### src/rtl/ucsbece152a_updown_modcounter.sv
// ucsbece152a_updown_modcounter: up/down modulo counter with wrap, saturate and one-shot modes
module ucsbece152a_updown_modcounter #(
  parameter int WIDTH = 3,
  parameter int MAX = 2**WIDTH-1
) (
  input  logic             clk,
  input  logic             rst,
  input  logic             enable_i,
  input  logic             dir_i,
  input  logic             load_i,
  input  logic [WIDTH-1:0] load_val_i,
  input  logic [1:0]       mode_i,
  output logic [WIDTH-1:0] count_o,
  output logic             tc_o,
  output logic             wrap_o,
  output logic             done_o
);
  typedef enum logic {RUN, DONE} state_e;
  localparam logic [WIDTH-1:0] MAX_V = WIDTH'(MAX);
  localparam logic [WIDTH-1:0] ONE = WIDTH'(1);
  logic [WIDTH-1:0] count_q, count_d;
  logic             wrap_q, wrap_d;
  state_e           state_q, state_d;
  logic             step;
  assign count_o = count_q;
  assign wrap_o = wrap_q;
  assign done_o = state_q == DONE;
  assign tc_o = dir_i ? count_q == '0 : count_q == MAX_V;
  assign step = enable_i && state_q == RUN;
  // next state: load > DONE-hold > enable; terminal behaviour chosen by mode (11 behaves as wrap)
  always_comb begin
    count_d = count_q;
    wrap_d = 1'b0;
    state_d = state_q;
    if (load_i) begin
      count_d = load_val_i > MAX_V ? MAX_V : load_val_i;
      state_d = RUN;
    end else if (step && !tc_o) begin
      count_d = dir_i ? count_q - ONE : count_q + ONE;
    end else if (step && mode_i == 2'b10) begin
      state_d = DONE;
    end else if (step && mode_i != 2'b01) begin
      count_d = dir_i ? MAX_V : '0;
      wrap_d = 1'b1;
    end
  end
  // state register with synchronous reset overriding every control
  always_ff @(posedge clk) begin
    if (rst) begin
      count_q <= '0;
      wrap_q <= 1'b0;
      state_q <= RUN;
    end else begin
      count_q <= count_d;
      wrap_q <= wrap_d;
      state_q <= state_d;
    end
  end
endmodule

### config.mk
export PLATFORM = asap7
export DESIGN_NAME = ucsbece152a_updown_modcounter
export DESIGN_NICKNAME = d
export VERILOG_FILES = /design/src/rtl/ucsbece152a_updown_modcounter.sv
export SDC_FILE = /design/constraint.sdc
export NUM_CORES = 1
export LEC_CHECK = 0
export BUFFER_PORTS_ARGS = -buffer_cell BUFx2_ASAP7_75t_R
export CAP_MARGIN = 20
export CORE_AREA = 3 3 7.1 7.3
export CORNER = BC
export CTS_CLUSTER_SIZE = 14
export DETAILED_ROUTE_END_ITERATION = 10
export DIE_AREA = 0 0 10.1 10.3
export PLACE_DENSITY = 0.74
export SYNTH_ARGS = -nofsm -noshare
export SYNTH_HDL_FRONTEND = slang
export SYNTH_SLANG_ARGS = --single-unit
### constraint.sdc
# times in ps, capacitances in fF
create_clock -name clk -period 170 [get_ports clk]
set_clock_uncertainty 5 [all_clocks]
set_input_delay 25.5 -clock clk [delete_from_list [all_inputs] [get_ports clk]]
set_output_delay 25.5 -clock clk [all_outputs]
set_load 5 [all_outputs]
After elaboration in Yosys (flattened, before gate mapping):

Cells that the tools add are included.

* register bits: 5
* input bits: 10
* word-level logic and storage cells: 30

* $add $sub $neg: 2
* equal/unequal tests: 4
* mux-type cells: 8
* bitwise operators: 2
* reductions and logical operators: 11

Operators with widths (count)
* 3-bit 2-to-1 mux: 6
* 1-bit logical AND: 4
* 2-bit AND reduction: 2
* 4-bit OR reduction: 1
* 3-bit by 1-bit adder with 3-bit output (second input constant): 1
* 3-bit equality test (second input constant): 1
* 3-bit logical NOT: 1
* 3-bit != test (second input constant): 1
* 3-bit nonzero test: 1
* 3-bit by 1-bit subtractor with 3-bit output (second input constant): 1
* 2-bit equality test (second input constant): 1
* 1-bit 2-to-1 mux: 2
* 2-bit by 1-bit != test with 1-bit output (second input constant): 1
* 1-bit NOT: 2
* 2-bit OR reduction: 1
* 1-bit logical NOT: 1

Depth between registers and ports, before layout:

Gate-level depths: netlist (run 1).

* depth in word-level cells: 7
* gate-level depth with buffers: 7
* gate-level depth less buffers: 6

Worst setup path before layout (run 1):

OpenSTA, ideal clock, no wires.

* path kind: register to register
* start: register count_q[0] (netlist: count_o[0])
* end: register count_q[2] (netlist: count_o[2])
* arrival time: 164.1 ps
* data required time: 150.0 ps
* slack: -14.1 ps
* cell stages (with the launch flop): 7
* buffers on the path: 1
* clock period less this slack: 184.1 ps
* cell sequence: DFFHQNx1 AND4x2 AO21x1 BUFx6f AO22x2 AO32x1 AO21x2

* longest elaborated chain between the ends: 6

RTL lines
* from (decl): RTL line 21 `logic [WIDTH-1:0] count_q, count_d;`
* from (signal assigned): RTL line 54 `count_q <= count_d;`
* 3-bit equality test / 3-bit logical NOT (equally long branches): RTL line 28 `assign tc_o = dir_i ? count_q == '0 : count_q == MAX_V;`
* 1-bit 2-to-1 mux *: RTL line 28
* named net tc_o: RTL line 14 `output logic tc_o,`
* 1-bit logical NOT *: RTL line 38 `end else if (step && !tc_o) begin`
* 1-bit logical AND *: RTL line 38
* 3-bit != test (no source line), or another cell as far along
* 2-bit AND reduction (no source line) / 3-bit 2-to-1 mux (equally long branches)

Mark *: on every way through the listed nets, which the timed path passes. The rest lies on a longest branch.
A chain may end at the register's enable or synchronous reset.

Worst setup path in the final report (run 1):

* start: register count_q[0] (netlist: count_o[0])
* end: register count_q[2] (netlist: count_o[2])

* longest elaborated chain between the ends: 6

RTL lines (RTL line)
* 3-bit equality test / 3-bit logical NOT (equally long branches): 28
* 1-bit 2-to-1 mux: 28
* 1-bit logical NOT: 38
* 1-bit logical AND: 38
* 3-bit != test (no source line), or another cell as far along
* 2-bit AND reduction (no source line) / 3-bit 2-to-1 mux (equally long branches)

Parallel ways exist; a longest one is shown, timed or not.

==> impl_metrics.csv, run 1 <==
group,metric,value,unit
yosys,synthTopCellsByArea,"DFFHQNx1 (24%), INVx1 (8.8%), NOR2x1 (7.3%)",
cts,root_buffer,"BUFx2",
finish,antenna_cells,0,
timing,tightest_slew,39.6,ps
setup_path,cp-end-kind,"flop",
detailed_routing,drt.antenna.violating_nets,0,
yosys,yosysSeqAreaShare,24.3,%
detailed_routing,wirelength,152,um
timing,hold_viol_final,0,
timing,setup_viol,0,
cts,cts_buffers,3,
grt,track_usage,1.84,%
yosys,ys_seq_elements,5,
detailed_routing,drc,0,
finish,multi_input_area,3.57,sq um
yosys,ys.flop_type,"DFFHQNx1",
status,outcome,"completed",
finish,area_growth,48.9,%
grt,grt_pass1_vias,510,
yosys,syn-num-nets,62,
power_and_ir_drop,power.density,20100,nW/um^2
die,die_h,10.3,um
cts,path_clk_slew,10,ps
cts,clkSinkCount,5,
finish,final_util,54.4,%
yosys,syn_inst,51,
cts,clk_latency,27,ps
die,die_w,10.1,um
setup_path,worst_setup_path_start_kind,"flop",
grt,overflow,0,
yosys,synthArstFlopShare,0,%
die,start_util,36.5,%
placement,dp_hpwl,129,um
die,io_pins,16,
yosys,synth_cell_types,24,
grt,grtUsagem2,2.71,%
grt,grt_pass1_wl,225,um
timing,fin_crit_sh,99.9,%
run,max-cap-violations,0,
yosys,synth_top_area_share,24.3,%
detailed_routing,vias_per_cell,4.79,
yosys,ys.warnings.count,1,
cts,cts_buffer_depth,2,
finish,drive_gt1_share,55.8,%
timing,slew_headroom,87.6,%
setup_path,worstPathArrival,184,ps
timing,max_freq,5890,MHz
setup_path,critPathKind,"flop to flop",
timing,fin_crit,170,ps
timing,timing.setup.tns,0,ps
setup_path,cp.required,184,ps
power_and_ir_drop,ir_worst_vdd,3.69,mV
worst_hold_path,hp-class,"primary input to flop",
yosys,syn-cell-area,5.99,sq um
power_and_ir_drop,leakagePower,5.26,nW
die,coreArea,16.4,sq um
detailed_routing,drt_iter0_markers,11,
die,rows,15,
finish,fillCellCount,95,
placement,portBuffers,15,
cts,ctsHoldBuffers,0,
grt,m3_usage,3.35,%
yosys,post-synth-top-count-cell,"INVx1",
setup_path,path_max_fanout,3,
yosys,synth.avg_cell_area,0.117,sq um
detailed_routing,vias,513,
detailed_routing,drt_first_pass_iters,2,
grt,m4_usage,0.864,%
cts,cts_max_level,1,
detailed_routing,post_drt_wl_per_cell,1.42,um
yosys,synthTopCellsByCount,"INVx1 (12), DFFHQNx1 (5), NOR2x1 (5)",
placement,place_congestion,0.435,
grt,top_usage_layer,"M3",
timing,finalMaxSlewViolations,0,
finish,regArea,1.47,sq um
die,die-area,104,sq um
timing,rsz0062_at_grt,"true",
cts,cts_tree,"built",
yosys,synth_area_leader_cell,"DFFHQNx1",
grt,grt_max_degree,9,
finish,fin_nets,89,
[sequential cells by signal (all words and copies together), names as in the netlist]
register  cells
count_o       3
wrap_o        1
done_o        1
[per-layer routing]
layer  routed length (um)  vias up  part of all wire (%)
M2                     47      258                    31
M5                     22        0                    14
M6                      0        0                     0
M7                      0        -                     0
M3                     71       23                    47
M1                      -      216                     -
M4                     11       16                   7.2
[cell families after synthesis]
kind of cell             share of synthesized area [%]
AO/OA/AOI/OAI                                     23.4
flip-flops                                        24.3
buffers and inverters                             16.3
XOR/XNOR                                          8.03
AND/OR/NAND/NOR                                   24.6
adder cells (fa/ha/maj)                           3.41
[worst max-delay path, cell delays in order, from the launching register on]
cell and delay (ps):
DFFHQNx2 45, BUFx6f 17, FAx1 16, XOR2x2 25, OR3x1 19, XNOR2x2 21
AO21x2 14
[cells in the final DEF (no fill, tap or decap), drive strengths merged]
cell type and n:
OR3 2, AND5 2, XNOR2 2, NOR2 5, FA 1, OA21 2
AND4 1, AO221 1, AO32 1, NAND2 3, AO22 1, DFFHQN 5
XOR2 1, OA211 1, NOR3 1, BUF 30, AOI21 1, AOI211 2
AO21 2, INV 12, AND2 1
[stage by stage]
step	area [sq um]	setup slack [ps]	std cells	power (mW)	hold slack, ps
6_report	8.92	0.111	107	0.179	6.12
5_1_grt	8.92	-4.90	107	0.185	5.91
4_1_cts	8.78	-0.717	106	0.177	6.25
3_5_place_dp	8.05	-8.81	98	0.119	35.6
3_3_place_gp	8.05	-7.10	98	0.118	35.2
2_1_floorplan	6.01	-11.8	51	0.104	24.2
[power breakdown]
| group | total, mW | switching (mW) | internal (mW) |
|---|---|---|---|
| Clock | 0.0517 | 0.0208 | 0.0309 |
| Sequential | 0.0515 | 0.00256 | 0.0490 |
| Combinational | 0.0759 | 0.0349 | 0.0410 |
[final cells by class]
class                           instances  area share, %
Sequential cell                         5           16.5
Timing Repair Buffer                   26           24.5
Multi-Input combinational cell         30           40.0
Clock buffer                            4           3.27
Inverter                               12           5.88
Tap cell                               30           9.80
[path summary, 6_finish.rpt]
path / cells after the start / slack (ps) / start / to
worst min register to register: 1 / 45 / done_o / wrap_o
worst max register to register: 6 / 0.1 / count_o[0] / count_o[2]
worst max-delay path: 6 / 0.1 / count_o[0] / count_o[2]
worst min-delay path: 2 / 6 / rst / count_o[1]
[what timing repair did]
| item | CTS | global route |
|---|---|---|
| setup buffers | 4 | 1 |
| setup endpoints to repair | 4 | 3 |
| gates resized for setup | 2 | 2 |
| pin swaps | 4 | 0 |
Note: power is estimated with default switching activity, not from simulation.
==> run 2: changes to the inputs <==
- CELL_PAD_IN_SITES_DETAIL_PLACEMENT: unset -> 1
- CELL_PAD_IN_SITES_GLOBAL_PLACEMENT: unset -> 2
- CORE_AREA: 3 3 7.1 7.3 -> unset
- CORE_MARGIN: unset -> 3
- CORE_UTILIZATION: unset -> 26
- DIE_AREA: 0 0 10.1 10.3 -> unset
- PLACE_DENSITY: 0.74 -> 0.84
==> run 2 against run 1 <==
Die area increased by 12%. Total power increased by 3.0%. Register-to-register slack got worse by 7 ps. Non-clock buffer count increased by 2. The run now ends with negative setup slack unresolved. Critical path type unchanged. Critical endpoint unchanged.
==> impl_metrics.csv, run 2 (synthesis results as in run 1) <==
group,metric,value,unit
status,outcome,"finished, violations left",
status,violations,"negative setup slack",
timing,hold_ws,6.82,ps
setup_path,path_max_fanout,6,
grt,grt_pass1_wl,265,um
setup_path,cp.required,187,ps
timing,slew_headroom,87.6,%
cts,root_buffer,"BUFx2",
power_and_ir_drop,ir_worst_vdd,4.66,mV
finish,final_util,45.2,%
cts,ctsHoldBuffers,0,
cts,clkSinkCount,5,
cts,cts_tree,"built",
grt,overflow,0,
power_and_ir_drop,power.internal,0.126,mW
cts,path_clk_slew,9,ps
timing,fin_crit_sh,104,%
power_and_ir_drop,clkPwrFrac,26.9,%
power_and_ir_drop,p_sw_share,31.8,%
grt,grt_max_degree,9,
finish,regArea,1.47,sq um
setup_path,critPathKind,"flop to flop",
setup_path,worst_setup_path_start_kind,"flop",
placement,placed_cells,100,
die,die_h,10.8,um
finish,final_common_cell,"BUFx2",
detailed_routing,drt.antenna.violating_nets,0,
detailed_routing,wirelength,170,um
worst_hold_path,hp-class,"primary input to flop",
power_and_ir_drop,leakagePower,5.55,nW
timing,hold_viol_final,0,
power_and_ir_drop,p_switching,0.0586,mW
power_and_ir_drop,power.density,19900,nW/um^2
finish,layout_common_cells,"BUFx2 (17), INVx1 (12), BUFx3 (12)",
timing,finalMaxSlewViolations,0,
finish,largest_register_ffs,3,
placement,place_area,8.11,sq um
detailed_routing,vias_per_cell,4.44,
power_and_ir_drop,comb_power_share,45.2,%
run,max-cap-violations,0,
timing,max_freq,5660,MHz
finish,fin_nets,91,
die,start_util,29.2,%
die,io_pins,16,
die,die_w,10.8,um
finish,fillCellCount,149,
timing,tightest_slew,39.5,ps
cts,clk_latency,26,ps
setup_path,worstPathArrival,194,ps
detailed_routing,drc,0,
cts,cts_buffer_depth,2,
timing,timing.setup.tns,-15.2,ps
finish,area_growth,55.0,%
detailed_routing,drt_iter0_markers,6,
die,die-area,117,sq um
finish,antenna_cells,0,
timing,fin_crit,177,ps
finish,drive_gt1_share,58.2,%
grt,grt_pass1_vias,555,
power_and_ir_drop,p_total,0.185,mW
finish,multi_input_area,3.63,sq um
finish,layout.cells.non_filler,111,
detailed_routing,drt_first_pass_iters,2,
finish,design_area,9.29,sq um
placement,place_congestion,0.434,
cts,cts_buffers,3,
detailed_routing,vias,493,
placement,dp_hpwl,142,um
timing,setup_viol,4,
placement,post-place-ws,-9.55,ps
die,coreArea,20.5,sq um
die,rows,16,
timing,fin_ws,-6.81,ps
placement,portBuffers,15,
detailed_routing,post_drt_wl_per_cell,1.53,um
setup_path,cp-end-kind,"flop",
power_and_ir_drop,p_seq_share,27.9,%
cts,cts_max_level,1,
grt,track_usage,1.91,%
timing,rsz0062_at_grt,"true",
## run 2: changes by cell type in the layout (fill, tap and decap cells not counted), sizes merged
cell  change
BUF       +2
## run 2: worst max-delay path, cell delays in order (launching register included)
cell and delay [ps]:
DFFHQNx2 43, BUFx6f 16, NOR2x2 6, AO21x2 19
BUFx6f 13, AO22x2 24, AO32x1 25, AO21x2 18
## run 2: repair_timing
action	in CTS	in global routing
endpoints found under the setup margin	4	6
gates cloned	0	0
setup buffers	7	0
hold endpoints to repair	0	0
pin swaps	2	3
resized for setup	5	1
## run 2: cell type report
type,count,area share (%)
multi-input cells,30,39.1
repair buffers,28,26.2
flip-flops and latches,5,15.9
well taps,32,10.0
inverters,12,5.65
clock buffers,4,3.14
## run 2: worst paths after layout
check / slack (ps) / from / cells past startpoint / to
min reg2reg: 45 / done_o / 1 / wrap_o
min: 7 / rst / 2 / count_o[1]
max reg2reg: -7 / count_o[0] / 7 / count_o[2]
max: -7 / count_o[0] / 7 / count_o[2]
## run 2: power by group through the flow
stage          Combinational, mW  Clock [mW]  Sequential (mW)
2_1_floorplan             0.0488           0           0.0547
3_3_place_gp              0.0649           0           0.0547
3_5_place_dp              0.0653           0           0.0549
4_1_cts                   0.0836      0.0510           0.0514
5_1_grt                   0.0872      0.0538           0.0515
6_report                  0.0834      0.0497           0.0515
## run 2: routing by layer
layer	GRT usage, %	wire [um]	up-vias
M1	-	-	220
M4	1.37	21	9
M7	0	0	-
M3	3.06	69	21
M2	3.57	60	243
M6	0	0	0
M5	1.53	19	0
